<file path="config.mk">
export PLATFORM = asap7
export DESIGN_NAME = control_cmd_writespan
export DESIGN_NICKNAME = d
export VERILOG_FILES = /design/src/rtl/calc_pkg.sv /design/src/rtl/commands_pkg.sv /design/src/rtl/params_pkg.sv /design/src/rtl/span_addr_gen.sv /design/src/rtl/control_cmd_writespan.sv
export SDC_FILE = /design/constraint.sdc
export NUM_CORES = 1
export LEC_CHECK = 0
export ABC_AREA = 1
export BUFFER_PORTS_ARGS = -buffer_cell BUFx2_ASAP7_75t_R
export CORE_ASPECT_RATIO = 1.25
export CORE_UTILIZATION = 50
export CORNER = BC
export CTS_BUF_LIST = BUFx16f_ASAP7_75t_R
export DETAILED_ROUTE_END_ITERATION = 10
export PLACE_DENSITY = 0.81
export RECOVER_POWER = 100
export SYNTH_ARGS = -nofsm -noshare
export SYNTH_HDL_FRONTEND = slang
export SYNTH_SLANG_ARGS = --single-unit
</file>
<file path="constraint.sdc">
# times in ps, capacitances in fF
create_clock -name clk -period 270 [get_ports clk]
set_input_delay 54 -clock clk [delete_from_list [all_inputs] [get_ports clk]]
set_output_delay 54 -clock clk [all_outputs]
set_load 5 [all_outputs]
</file>
<file path="src/rtl/calc_pkg.sv">
// rtl/calc_pkg.sv - address and lane width helpers for the display control path
package calc_pkg;

  function automatic int addr_bits(input int n);
    return (n <= 2) ? 1 : $clog2(n);
  endfunction

  function automatic int num_row_address_bits(input int pixel_height);
    return addr_bits(pixel_height);
  endfunction

  function automatic int num_column_address_bits(input int pixel_width);
    return addr_bits(pixel_width);
  endfunction

  function automatic int num_pixelcolorselect_bits(input int bytes_per_pixel);
    return addr_bits(bytes_per_pixel);
  endfunction

endpackage

</file>
<file path="src/rtl/commands_pkg.sv">
// rtl/commands_pkg.sv - command header layouts for the serial control path
package commands_pkg;

  localparam int WRITESPAN_FILL_BIT = 7;

  typedef struct packed {
    logic [7:0]  row;
    logic [15:0] column;
    logic        fill;
    logic [6:0]  span_m1;
  } writespan_cmd_t;

endpackage

</file>
<file path="src/rtl/params_pkg.sv">
// rtl/params_pkg.sv - panel geometry shared by the display control path
package params_pkg;

  localparam int BYTES_PER_PIXEL = 2;
  localparam int PIXEL_HEIGHT    = 32;
  localparam int PIXEL_WIDTH     = 64;

endpackage

</file>
<file path="src/rtl/span_addr_gen.sv">
// rtl/span_addr_gen.sv - lane/column/span walker shared by the normal and fill write paths
module span_addr_gen #(
  parameter int BPP   = 2,
  parameter int WIDTH = 64,
  parameter int CB    = 6,
  parameter int PB    = 1
) (
  input  logic          clk,
  input  logic          reset,
  input  logic          i_load,
  input  logic [CB-1:0] i_col_start,
  input  logic [7:0]    i_span,
  input  logic          i_step,
  output logic [PB-1:0] o_lane,
  output logic [CB-1:0] o_col,
  output logic          o_last
);

  localparam logic [PB-1:0] LANE_TOP = PB'(BPP - 1);
  localparam logic [CB-1:0] COL_LAST = CB'(WIDTH - 1);

  logic [PB-1:0] r_lane;
  logic [CB-1:0] r_col;
  logic [7:0]    r_span_cnt;

  // Lanes count down inside a pixel; the column only advances after lane 0.
  always_ff @(posedge clk or negedge reset) begin
    if (!reset) begin
      r_lane     <= '0;
      r_col      <= '0;
      r_span_cnt <= '0;
    end else if (i_load) begin
      r_lane     <= LANE_TOP;
      r_col      <= i_col_start;
      r_span_cnt <= '0;
    end else if (i_step) begin
      if (r_lane == '0) begin
        r_lane     <= LANE_TOP;
        r_col      <= (r_col == COL_LAST) ? '0 : r_col + 1'b1;
        r_span_cnt <= r_span_cnt + 8'd1;
      end else begin
        r_lane <= r_lane - 1'b1;
      end
    end
  end

  assign o_lane = r_lane;
  assign o_col  = r_col;
  assign o_last = (r_lane == '0) && (r_span_cnt == i_span - 8'd1);

endmodule

</file>
<file path="src/rtl/control_cmd_writespan.sv">
// rtl/control_cmd_writespan.sv - multi-pixel write-span command engine with autonomous fill bursts
module control_cmd_writespan
  import commands_pkg::*;
#(
  parameter int  BYTES_PER_PIXEL = params_pkg::BYTES_PER_PIXEL,
  parameter int  PIXEL_HEIGHT    = params_pkg::PIXEL_HEIGHT,
  parameter int  PIXEL_WIDTH     = params_pkg::PIXEL_WIDTH,
  parameter int  MAX_SPAN        = 128,
  localparam int RB = calc_pkg::num_row_address_bits(PIXEL_HEIGHT),
  localparam int CB = calc_pkg::num_column_address_bits(PIXEL_WIDTH),
  localparam int PB = calc_pkg::num_pixelcolorselect_bits(BYTES_PER_PIXEL)
) (
  input  logic          clk,
  input  logic          reset,
  input  logic          enable,
  input  logic [7:0]    data_in,
  output logic [RB-1:0] row,
  output logic [CB-1:0] column,
  output logic [PB-1:0] pixel,
  output logic [7:0]    data_out,
  output logic          ram_write_enable,
  output logic          ram_access_start,
  output logic          busy,
  output logic          dropped,
  output logic          done
);

  localparam int             COL_BYTES    = (CB + 7) / 8;
  localparam int             CW           = COL_BYTES * 8;
  localparam logic [1:0]     COL_IDX_LAST = 2'(COL_BYTES - 1);
  localparam logic [15:0]    BUF_LAST     = 16'(BYTES_PER_PIXEL - 1);
  localparam logic [PB-1:0]  LANE_TOP     = PB'(BYTES_PER_PIXEL - 1);
  localparam logic [7:0]     SPAN_LIMIT   = 8'(MAX_SPAN);

  typedef enum logic [2:0] {S_ROW, S_COL, S_LEN, S_PAYLOAD, S_FILL, S_DONE} state_t;

  state_t        r_state, w_next_state;
  logic [RB-1:0] r_row;
  logic [CB-1:0] r_column;
  logic [PB-1:0] r_pixel;
  logic [7:0]    r_data_out;
  logic          r_we, r_ras, r_busy, r_dropped, r_done, r_fill;
  logic [CW-1:0] r_col_acc;
  logic [1:0]    r_col_idx;
  logic [7:0]    r_span;
  logic [15:0]   r_byte_cnt;
  logic [7:0]    r_buf [BYTES_PER_PIXEL];

  logic          w_accept, w_drop, w_write, w_gen_load, w_gen_step, w_gen_last;
  logic          w_cap_row, w_cap_col, w_cap_len, w_cap_buf, w_busy_set;
  logic [7:0]    w_write_data, w_fill_data, w_span_raw, w_span;
  logic [PB-1:0] w_gen_lane, w_buf_idx;
  logic [CB-1:0] w_gen_col, w_col_clean;
  logic [CW-1:0] w_col_full;

  assign w_drop   = enable && r_busy;
  assign w_accept = enable && !r_busy;

  // The range check uses the full assembled value so out-of-range starts map to column 0.
  assign w_col_full  = r_col_acc | (CW'(data_in) << (8 * r_col_idx));
  assign w_col_clean = (32'(w_col_full) >= 32'(PIXEL_WIDTH)) ? '0 : w_col_full[CB-1:0];

  assign w_span_raw = {1'b0, data_in[6:0]} + 8'd1;
  assign w_span     = (w_span_raw > SPAN_LIMIT) ? SPAN_LIMIT : w_span_raw;

  // Lane BPP-1 holds the first buffered byte; with BPP=1 the byte arriving now is the pixel.
  assign w_buf_idx   = LANE_TOP - w_gen_lane;
  assign w_fill_data = ((r_state == S_PAYLOAD) && (16'(w_buf_idx) == r_byte_cnt)) ?
                       data_in : r_buf[w_buf_idx];

  span_addr_gen #(
    .BPP  (BYTES_PER_PIXEL),
    .WIDTH(PIXEL_WIDTH),
    .CB   (CB),
    .PB   (PB)
  ) u_span_addr_gen (
    .clk        (clk),
    .reset      (reset),
    .i_load     (w_gen_load),
    .i_col_start(r_column),
    .i_span     (r_span),
    .i_step     (w_gen_step),
    .o_lane     (w_gen_lane),
    .o_col      (w_gen_col),
    .o_last     (w_gen_last)
  );

  always_ff @(posedge clk or negedge reset) begin
    if (!reset) r_state <= S_ROW;
    else        r_state <= w_next_state;
  end

  always_comb begin
    w_next_state = r_state;
    w_write      = 1'b0;
    w_write_data = data_in;
    w_gen_load   = 1'b0;
    w_gen_step   = 1'b0;
    w_cap_row    = 1'b0;
    w_cap_col    = 1'b0;
    w_cap_len    = 1'b0;
    w_cap_buf    = 1'b0;
    w_busy_set   = 1'b0;
    case (r_state)
      S_ROW: if (w_accept) begin
        w_cap_row    = 1'b1;
        w_next_state = S_COL;
      end
      S_COL: if (w_accept) begin
        w_cap_col = 1'b1;
        if (r_col_idx == COL_IDX_LAST) w_next_state = S_LEN;
      end
      S_LEN: if (w_accept) begin
        w_cap_len    = 1'b1;
        w_gen_load   = 1'b1;
        w_next_state = S_PAYLOAD;
      end
      S_PAYLOAD: if (w_accept) begin
        if (!r_fill) begin
          w_write    = 1'b1;
          w_gen_step = 1'b1;
          if (w_gen_last) w_next_state = S_DONE;
        end else begin
          w_cap_buf = 1'b1;
          if (r_byte_cnt == BUF_LAST) begin
            w_write      = 1'b1;
            w_write_data = w_fill_data;
            w_gen_step   = 1'b1;
            w_busy_set   = 1'b1;
            w_next_state = w_gen_last ? S_DONE : S_FILL;
          end
        end
      end
      S_FILL: begin
        w_write      = 1'b1;
        w_write_data = w_fill_data;
        w_gen_step   = 1'b1;
        if (w_gen_last) w_next_state = S_DONE;
      end
      S_DONE: begin
        w_next_state = S_ROW;
        if (w_accept) begin
          w_cap_row    = 1'b1;
          w_next_state = S_COL;
        end
      end
      default: w_next_state = S_ROW;
    endcase
  end

  always_ff @(posedge clk or negedge reset) begin
    if (!reset) begin
      r_row      <= '0;
      r_column   <= '0;
      r_pixel    <= '0;
      r_data_out <= '0;
      r_we       <= 1'b0;
      r_ras      <= 1'b0;
      r_busy     <= 1'b0;
      r_dropped  <= 1'b0;
      r_done     <= 1'b0;
      r_fill     <= 1'b0;
      r_col_acc  <= '0;
      r_col_idx  <= '0;
      r_span     <= '0;
      r_byte_cnt <= '0;
      for (int i = 0; i < BYTES_PER_PIXEL; i++) r_buf[i] <= '0;
    end else begin
      r_done    <= (r_state == S_DONE);
      r_dropped <= w_drop;
      if (w_cap_row) begin
        r_row     <= data_in[RB-1:0];
        r_col_acc <= '0;
        r_col_idx <= '0;
      end
      if (w_cap_col) begin
        r_col_acc <= w_col_full;
        if (r_col_idx == COL_IDX_LAST) begin
          r_column  <= w_col_clean;
          r_col_idx <= '0;
        end else begin
          r_col_idx <= r_col_idx + 2'd1;
        end
      end
      if (w_cap_len) begin
        r_fill     <= data_in[WRITESPAN_FILL_BIT];
        r_span     <= w_span;
        r_byte_cnt <= '0;
      end
      if (w_cap_buf) begin
        r_buf[r_byte_cnt[PB-1:0]] <= data_in;
        r_byte_cnt                <= r_byte_cnt + 16'd1;
      end
      if (w_write) begin
        r_data_out <= w_write_data;
        r_pixel    <= w_gen_lane;
        r_column   <= w_gen_col;
        r_ras      <= ~r_ras;
        r_we       <= 1'b1;
      end
      if (w_busy_set) r_busy <= 1'b1;
      if (r_state == S_DONE) begin
        r_we   <= 1'b0;
        r_busy <= 1'b0;
      end
    end
  end

  assign row              = r_row;
  assign column           = r_column;
  assign pixel            = r_pixel;
  assign data_out         = r_data_out;
  assign ram_write_enable = r_we;
  assign ram_access_start = r_ras;
  assign busy             = r_busy;
  assign dropped          = r_dropped;
  assign done             = r_done;

endmodule
</file>
<file path="asap7_excerpts/config.mk">
# Excerpt of asap7/config.mk
# A value set with ?= is a default, which the design's own settings replace.
export DONT_USE_CELLS          = *x1p*_ASAP7* *xp*_ASAP7*
export DONT_USE_CELLS          += SDF* ICG*
export MIN_ROUTING_LAYER       ?= M2
export MIN_CLK_ROUTING_LAYER   ?= M4
export MAX_ROUTING_LAYER       ?= M7
</file>
<file path="asap7_excerpts/tech.lef">
# Excerpt of asap7/lef/asap7_tech_1x_201209.lef
LAYER M2
  TYPE ROUTING ;
  DIRECTION HORIZONTAL ;
  WIDTH 0.018 ;
  PITCH 0.045 0.036 ;
END M2
LAYER M3
  TYPE ROUTING ;
  DIRECTION VERTICAL ;
  PITCH 0.036 ;
  WIDTH 0.018 ;
END M3
LAYER M4
  TYPE ROUTING ;
  DIRECTION HORIZONTAL ;
  PITCH 0.048 ;
  WIDTH 0.024 ;
END M4
LAYER M5
  TYPE ROUTING ;
  DIRECTION VERTICAL ;
  PITCH 0.048 ;
  WIDTH 0.024 ;
END M5
LAYER M6
  TYPE ROUTING ;
  DIRECTION HORIZONTAL ;
  PITCH 0.064 ;
  WIDTH 0.032 ;
END M6
LAYER M7
  TYPE ROUTING ;
  DIRECTION VERTICAL ;
  PITCH 0.064 ;
  WIDTH 0.032 ;
  TYPE ROUTING ;
  DIRECTION VERTICAL ;
END M7
# Excerpt of asap7/lef/asap7sc7p5t_28_R_1x_220121a.lef
SITE asap7sc7p5t
  CLASS CORE ;
  SIZE 0.054 BY 0.270 ;
END asap7sc7p5t
</file>
<file path="asap7_excerpts/setRC.tcl">
# Excerpt of asap7/setRC.tcl
# kohm/um and fF/um, for estimates until the routed wires are extracted.
set_layer_rc -layer M2 -resistance 4.62311E-02 -capacitance 1.84542E-01
set_layer_rc -layer M3 -resistance 3.63251E-02 -capacitance 1.53955E-01
set_layer_rc -layer M4 -resistance 2.03083E-02 -capacitance 1.89434E-01
set_layer_rc -layer M5 -resistance 1.93005E-02 -capacitance 1.71593E-01
set_layer_rc -layer M6 -resistance 1.18619E-02 -capacitance 1.76146E-01
set_layer_rc -layer M7 -resistance 1.25311E-02 -capacitance 1.47030E-01
set_wire_rc -signal -resistance 3.23151E-02 -capacitance 1.73323E-01
set_wire_rc -clock -resistance 5.13971E-02 -capacitance 1.44549E-01
</file>
<file path="asap7_excerpts/cells.lib">
/* Parts of the Liberty data used for synthesis and timing (excerpt, values as in the source). It
   holds, for a selection of cell families, the type with the most instances after synthesis. Some
   cells of the worst setup path after layout are included. Some of that path's arcs have their
   delay table, in full. The other tables are samples, cut to their first index points. Units and
   nominal conditions, the same in each file, are given once. Everything else is left out. */
/* asap7/lib/NLDM/asap7sc7p5t_INVBUF_RVT_FF_nldm_220122.lib.gz */
library (asap7sc7p5t_INVBUF_RVT_FF_nldm_211120) {
  delay_model : table_lookup;
  capacitive_load_unit (1,ff);
  leakage_power_unit : "1pW";
  time_unit : "1ps";
  voltage_unit : "1V";
  nom_temperature : 0;
  nom_voltage : 0.77;
  operating_conditions (PVT_0P77V_0C) {
    process : 1;
    temperature : 0;
    voltage : 0.77;
  }
  lu_table_template (delay_template_7x7_x1) {
    variable_1 : input_net_transition;
    variable_2 : total_output_net_capacitance;
  }
  cell (INVx1_ASAP7_75t_R) {
    area : 0.04374;
    leakage_power () {
      value : 32.6162;
    }
    pin (Y) {
      direction : output;
      function : "!A";
      max_capacitance : 46.08;
      timing () {
        related_pin : "A";
        timing_sense : negative_unate;
        timing_type : combinational;
        cell_rise (delay_template_7x7_x1) {
          index_1 ("5, 10, 20, 40, 80, 160, 320");
          index_2 ("0.72, 1.44, 2.88, 5.76, 11.52, 23.04, 46.08");
          values ( \
            "5.14806, 7.10554, 10.9386, 18.4988, 33.611, 63.8098, 124.057", \
            "6.61307, 8.77241, 12.5882, 20.1878, 35.2695, 65.3812, 125.717", \
            "8.68634, 11.5546, 16.0743, 23.6779, 38.7117, 68.7532, 129.057", \
            "11.5826, 15.3862, 21.4407, 30.6086, 45.8807, 76.0423, 136.01", \
            "15.5679, 20.7902, 28.861, 41.2033, 59.6935, 89.9615, 149.886", \
            "21.3729, 28.3053, 39.0587, 55.8996, 80.5968, 117.616, 178.899", \
            "30.1036, 39.2435, 53.6985, 75.924, 109.691, 159.007, 233.942" \
          );
        }
      }
    }
    pin (A) {
      direction : input;
      capacitance : 0.683716;
    }
  }
}
/* asap7/lib/NLDM/asap7sc7p5t_OA_RVT_FF_nldm_211120.lib.gz */
library (asap7sc7p5t_OA_RVT_FF_nldm_211120) {
  lu_table_template (delay_template_7x7_x1) {
    variable_1 : input_net_transition;
    variable_2 : total_output_net_capacitance;
  }
  cell (OAI21x1_ASAP7_75t_R) {
    area : 0.11664;
    pin (Y) {
      direction : output;
      function : "(!A1 * !A2) + (!B)";
      max_capacitance : 46.08;
      timing () {
        related_pin : "A1";
        timing_sense : negative_unate;
        timing_type : combinational;
        cell_fall (delay_template_7x7_x1) {
          index_1 ("5, 10, 20, 40, 80, 160, 320");
          index_2 ("0.72, 1.44, 2.88, 5.76, 11.52, 23.04, 46.08");
          values ( \
            "5.76011, 7.29546, 10.2493, 16.0363, 27.5401, 50.4655, 96.3125", \
            "6.50992, 8.20331, 11.2231, 17.0461, 28.5725, 51.5101, 97.3531", \
            "7.56468, 9.48916, 12.9308, 18.9553, 30.5535, 53.5439, 99.3023", \
            "8.97011, 11.4134, 15.4485, 22.4005, 34.5899, 57.5673, 103.347", \
            "10.5055, 13.7112, 18.9404, 27.3377, 41.3182, 65.6091, 111.536", \
            "11.6569, 15.9235, 22.8045, 33.9155, 51.1717, 79.2584, 127.177", \
            "11.543, 17.2271, 26.591, 41.3114, 63.7565, 98.2684, 155.139" \
          );
        }
      }
    }
    pin (A1) {
      direction : input;
      capacitance : 1.23921;
    }
    pin (A2) {
      direction : input;
      capacitance : 1.07892;
    }
    pin (B) {
      direction : input;
      capacitance : 1.37889;
    }
  }
}
/* asap7/lib/NLDM/asap7sc7p5t_SIMPLE_RVT_FF_nldm_211120.lib.gz */
library (asap7sc7p5t_SIMPLE_RVT_FF_nldm_250407) {
  lu_table_template (delay_template_7x7) {
    variable_1 : input_net_transition;
    variable_2 : total_output_net_capacitance;
  }
  cell (NAND2x1_ASAP7_75t_R) {
    area : 0.08748;
    cell_leakage_power : 73.0228;
    leakage_power () {
      value : 73.0228;
    }
    pin (Y) {
      direction : output;
      function : "(!A) + (!B)";
      max_capacitance : 46.08;
    }
    pin (A) {
      direction : input;
      capacitance : 1.07898;
    }
    pin (B) {
      direction : input;
      capacitance : 1.08055;
    }
  }
  cell (NOR2x1_ASAP7_75t_R) {
    area : 0.08748;
    cell_leakage_power : 45.8729;
    leakage_power () {
      value : 45.8729;
    }
    pin (Y) {
      direction : output;
      function : "(!A * !B)";
      max_capacitance : 46.08;
    }
    pin (A) {
      direction : input;
      capacitance : 1.08944;
    }
    pin (B) {
      direction : input;
      capacitance : 1.10419;
    }
  }
  cell (NOR2x2_ASAP7_75t_R) {
    area : 0.1458;
    pin (Y) {
      direction : output;
      function : "(!A * !B)";
      max_capacitance : 92.16;
      timing () {
        related_pin : "A";
        timing_sense : negative_unate;
        timing_type : combinational;
        cell_fall (delay_template_7x7) {
          index_1 ("5, 10, 20, 40, 80, 160, 320");
          index_2 ("1.44, 2.88, 5.76, 11.52, 23.04, 46.08, 92.16");
          values ( \
            "6.93264, 8.73211, 12.1946, 18.9811, 32.4361, 59.2911, 112.931", \
            "8.44666, 10.2645, 13.7471, 20.5541, 34.041, 60.8854, 114.546", \
            "10.7156, 13.02, 16.8879, 23.7455, 37.2477, 64.1424, 117.774", \
            "13.7775, 16.8085, 21.8272, 29.9906, 43.7167, 70.5953, 124.258", \
            "17.9366, 21.8517, 28.4557, 39.1611, 55.9979, 83.5882, 137.283", \
            "23.6692, 28.6913, 37.2894, 51.4539, 73.5418, 107.884, 163.325", \
            "31.7071, 38.2692, 49.5177, 67.7089, 96.9505, 142.348, 211.687" \
          );
        }
      }
    }
    pin (A) {
      direction : input;
      capacitance : 2.10831;
    }
    pin (B) {
      direction : input;
      capacitance : 2.22658;
    }
  }
}
/* asap7/lib/NLDM/asap7sc7p5t_SEQ_RVT_FF_nldm_220123.lib */
library (asap7sc7p5t_SEQ_RVT_FF_nldm_220123) {
  power_lut_template (passive_power_template_7x1) {
    variable_1 : input_transition_time;
  }
  cell (DFFASRHQNx1_ASAP7_75t_R) {
    area : 0.37908;
    leakage_power () {
      value : 190.671;
    }
    pin (QN) {
      direction : output;
      function : "IQN";
      max_capacitance : 46.08;
    }
    pin (CLK) {
      direction : input;
      capacitance : 0.503152;
      internal_power () {
        when : "(!D * !RESETN * !SETN * !QN)";
        rise_power (passive_power_template_7x1) {
          index_1 ("5, 10");
          values ( \
            "0.3345, 0.32966" \
          );
        }
      }
    }
    pin (D) {
      direction : input;
      capacitance : 0.623429;
    }
    pin (RESETN) {
      direction : input;
      capacitance : 0.802909;
    }
    pin (SETN) {
      direction : input;
      capacitance : 1.16446;
    }
    ff (IQN,IQNN) {
      clear : "!SETN";
      clocked_on : "CLK";
      next_state : "!D";
      preset : "!RESETN";
    }
  }
}
</file>
* The excerpt's cells in the synthesized netlist
** Instances and area
- INVx1 :: count 104, area 4.549 µm²
- DFFASRHQNx1 :: count 94, area 35.634 µm²
- NAND2x1 :: count 70, area 6.124 µm²
- NOR2x1 :: count 68, area 5.949 µm²
- OAI21x1 :: count 31, area 3.616 µm²
- NOR2x2 :: count 1, area 0.146 µm²
- types not in the excerpt (27) :: count 259, area 27.600 µm²
- total :: count 627, area 83.616 µm²

* Slew, load and delay along the final worst setup path
Extracted parasitics: loads include the wires, and delays are computed at the effective capacitance, not at the whole load.
** Start of the path
- Path kind :: register -> register
- Clock arrival at the launching flip-flop :: 36.6 ps
** Arcs
- DFFASRHQNx1 :: arc CLK -> QN, edges rise -> fall, wire delay to the input 0.0 ps, input transition 9.0 ps, fanout 6, output load 5.33 fF, arc delay 55.9 ps
- INVx1 :: arc A -> Y, edges fall -> rise, wire delay to the input 0.4 ps, input transition 40.2 ps, fanout 3, output load 3.60 fF, arc delay 23.6 ps
- NOR2x2 :: arc A -> Y, edges rise -> fall, wire delay to the input 0.3 ps, input transition 31.0 ps, fanout 6, output load 6.42 fF, arc delay 20.2 ps
- AND2x2 :: arc A -> Y, edges fall -> fall, wire delay to the input 0.7 ps, input transition 25.3 ps, fanout 1, output load 0.88 fF, arc delay 20.3 ps
- INVx1 :: arc A -> Y, edges fall -> rise, wire delay to the input 0.1 ps, input transition 6.4 ps, fanout 1, output load 1.28 fF, arc delay 7.1 ps
- OAI21x1 :: arc A1 -> Y, edges rise -> fall, wire delay to the input 0.1 ps, input transition 9.8 ps, fanout 2, output load 3.30 fF, arc delay 11.9 ps
- BUFx2 :: arc A -> Y, edges fall -> fall, wire delay to the input 0.2 ps, input transition 21.7 ps, fanout 15, output load 13.34 fF, arc delay 33.0 ps
- INVx1 :: arc A -> Y, edges fall -> rise, wire delay to the input 0.5 ps, input transition 38.4 ps, fanout 1, output load 0.78 fF, arc delay 11.7 ps
- BUFx3 :: arc A -> Y, edges rise -> rise, wire delay to the input 0.1 ps, input transition 13.6 ps, fanout 13, output load 17.05 fF, arc delay 26.2 ps
- AOI21x1 :: arc B -> Y, edges rise -> fall, wire delay to the input 5.2 ps, input transition 43.1 ps, fanout 1, output load 1.44 fF, arc delay 13.4 ps
- AOI22x1 :: arc A1 -> Y, edges fall -> rise, wire delay to the input 0.1 ps, input transition 16.9 ps, fanout 1, output load 0.93 fF, arc delay 13.0 ps
** At the end point
- Arrival :: 280.7 ps
- Data required time :: 293.1 ps
- Path slack :: 12.5 ps

==> impl_metrics.yaml <==
floorplanning:
  rows: 53
  start_util_pct: 50.80
  dieArea_um2: 223.3
  io_pins: 36
  die_h_um: 16.46
  fp.dieW_um: 13.57
  fp.coreArea_um2: 164.6
cts:
  cts_buffers: 9
  cts.path.max_buffers: 2
  post-cts-setup-buffers: 0
  clock_tree.root_cell: "BUFx16f"
  path_clk_slew_ps: 10
  clock-sinks: 94
  ctsResizeCount: 0
  ctsHoldBuffers: 0
  clk_latency_ps: 38
  cts_max_level: 3
  cts_tree: "done"
layout:
  nets: 771
  layout_commonest_cell: "INVx1"
  fillers: 835
  areaGrowthSynthToFinish_pct: 15.10
  layout_common_cells: "105 x INVx1, 94 x DFFASRHQNx1, 94 x TIEHIx1"
  antennaDiodeCount: 0
  fin_util_pct: 58.47
  drive_gt1_share_pct: 16.99
yosys:
  ys_async_sr_fraction_pct: 100.0
  synth-warning-count: 1
  syn-instance-count: 627
  synth.distinct_cells: 33
  synthSimpleGateAreaFrac_pct: 23.10
  ys_ff_latch: 94
  yosysSeqAreaShare_pct: 42.62
  ys.flop_type: "DFFASRHQNx1"
  synth_comb_area_leader: "simple AND/OR/NAND/NOR gates"
  synth_fa_ha_area_share_pct: 0
  synth_compound_area_share_pct: 22.35
  synth_area_um2: 83.62
  synthXorXnorAreaFrac_pct: 3.644
  synth.avg_cell_area_um2: 0.1334
detailed_routing:
  m3_length_um: 918
  remaining_drc_errors: 0
  firstDrtPassIters: 4
  totalWireLength_um: 1595
  ant_nets: 0
  m2Wirelength_um: 496
  drt-vias-per-instance: 6.623
  drt_iter0_drc: 127
  wl_m4_um: 123
  num_vias: 5769
  wl_per_cell_um: 1.831
  highest_layer: "M5"
worst_setup_path:
  crit_fanout: 15
  crit_chain: "INVx1, NOR2x2, AND2x2, INVx1, OAI21x1, BUFx2, INVx1, BUFx3, AOI21x1, AOI22x1"
  end_kind: "flip-flop"
  required_ps: 293
  slowest_delay_ps: 56
  ff2ff_path_depth: 10
  worstSetupPathType: "flip-flop to flip-flop"
  crit_arrival_ps: 281
  cpMostUsedCell: "INVx1"
  critPathLaunchType: "flip-flop"
  critical_path.slowest_cell: "DFFASRHQNx1"
run_status:
  status: "finished clean"
sta:
  hold_ws_ps: 29.80
  hold_viol: 0
  relSlewSlack_pct: 58.07
  setup-tns-final_ps: 0
  rsz0062_at_grt: "false"
  finClkSkew_ps: 3.630
  slew_violations: 0
  finalCriticalPeriod_ps: 257.5
  setup_viol: 0
  fin_crit_sh_pct: 95.38
  worst_pin_slew_ps: 134.2
  fmax_ghz: 3.883
global_routing:
  grtUsageTotal_pct: 9.094
  grt_pass1_vias: 5530
  grt_pass1_wl_um: 2604
  grt_remaining_overflow: 0
  grt_max_degree: 36
placement:
  dp_hpwl_um: 1237
  io_buffers: 35
  gp_congestion: 0.5845
hold_path:
  hold_depth: 2
  worst_hold_path_type: "input pin to flip-flop"
power:
  p_per_area_nw_per_um2: 31530
  power.leakage_nw: 46.65
  vdd_ir_drop_max_mv: 7.268
run:
  cap_viol_max_count: 0
## power breakdown
| group | total (mW) | switching, mW | leakage [nW] | internal (mW) |
|---|---|---|---|---|
| Clock | 0.534 | 0.219 | 3.28 | 0.315 |
| Combinational | 1.53 | 0.904 | 32.9 | 0.624 |
| Sequential | 0.972 | 0.193 | 10.5 | 0.779 |
## kinds of logic after synthesis
group	count (synthesis)
buf+inv	134
xor+xnor	19
compound gates	172
simple gates	207
other cells	1
flops	94
## cell usage after synthesis (all sizes together), types with 5 or more instances
master       n  area share, %
AND2        16            1.7
AND3        25            2.6
AO21        60            6.3
AO22        16            2.5
AO32         9            1.3
AOI21       30            4.2
AOI22        8            1.4
BUF         27            2.6
DFFASRHQN   94             43
INV        107            5.6
NAND2       73            7.8
NAND3       10            1.9
NOR2        69            7.3
OA21        15            1.8
OAI21       31            4.3
OR3          5           0.52
XOR2        16            3.1
## worst max-delay path: cells and delay by family, from the launching register on
family | cells | cell delay, ps
AOI/OAI and AO/OA | 3 | 38
buffers and inverters | 5 | 102
DFF | 1 | 56
and+or+nand+nor | 2 | 40
## metal layers
metal / vias up / track usage (%)
M1: 2193 / -
M2: 3207 / 18.21
M3: 312 / 21.38
M4: 57 / 1.523
M5: 0 / 2.753
M6: 0 / 0
M7: - / 0
## registers in the layout, summed over array words and instances, names as in the netlist, 2 cells and up
| name | cells |
|---|---|
| data_out | 8 |
| column | 6 |
| u_span_addr_gen.r_span_cnt | 8 |
| r_span | 8 |
| u_span_addr_gen.o_col | 6 |
| row | 5 |
| r_state | 3 |
| r_col_idx | 2 |
| r_byte_cnt | 16 |
| r_buf | 16 |
| r_col_acc | 8 |
## worst paths after layout
| path | startpoint | to | slack [ps] |
|---|---|---|---|
| min reg2reg | r_col_acc[7]$_DFFE_PN0P_ | r_col_acc[7]$_DFFE_PN0P_ | 39 |
| max reg2reg | r_state[2]$_DFFE_PN0P_ | data_out[5]$_DFFE_PN0P_ | 12 |
| min in group asynchronous | reset | r_byte_cnt[8]$_DFFE_PN0P_ | 30 |
| max | r_state[2]$_DFFE_PN0P_ | data_out[5]$_DFFE_PN0P_ | 12 |
| max in group asynchronous | reset | r_buf[15]$_DFFE_PN0P_ | 145 |
| min | enable | dropped$_DFF_PN0_ | 30 |
## stage by stage
step,instances,power (mW),worst slack (ps),cell area [µm²]
3_5_place_dp,855,2.508,22.76,93.06
3_3_place_gp,855,2.479,27.81,93.06
6_report,871,3.034,12.47,96.24
5_1_grt,871,3.131,6.861,96.24
2_1_floorplan,720,2.278,39.05,87.68
4_1_cts,871,3.042,20.98,96.46
## area by class of cell
class,instances,area (µm²),area share (%)
tie,94,4.112,4.272
clock inverter,7,0.5103,0.5302
tap,106,3.091,3.212
timing repair buffer,56,4.228,4.393
inverter,107,4.724,4.908
clock buffer,9,2.887,3.000
sequential,94,35.63,37.02
multi-input combinational,398,41.06,42.66
No activity file was read; power rests on OpenSTA's default activity.
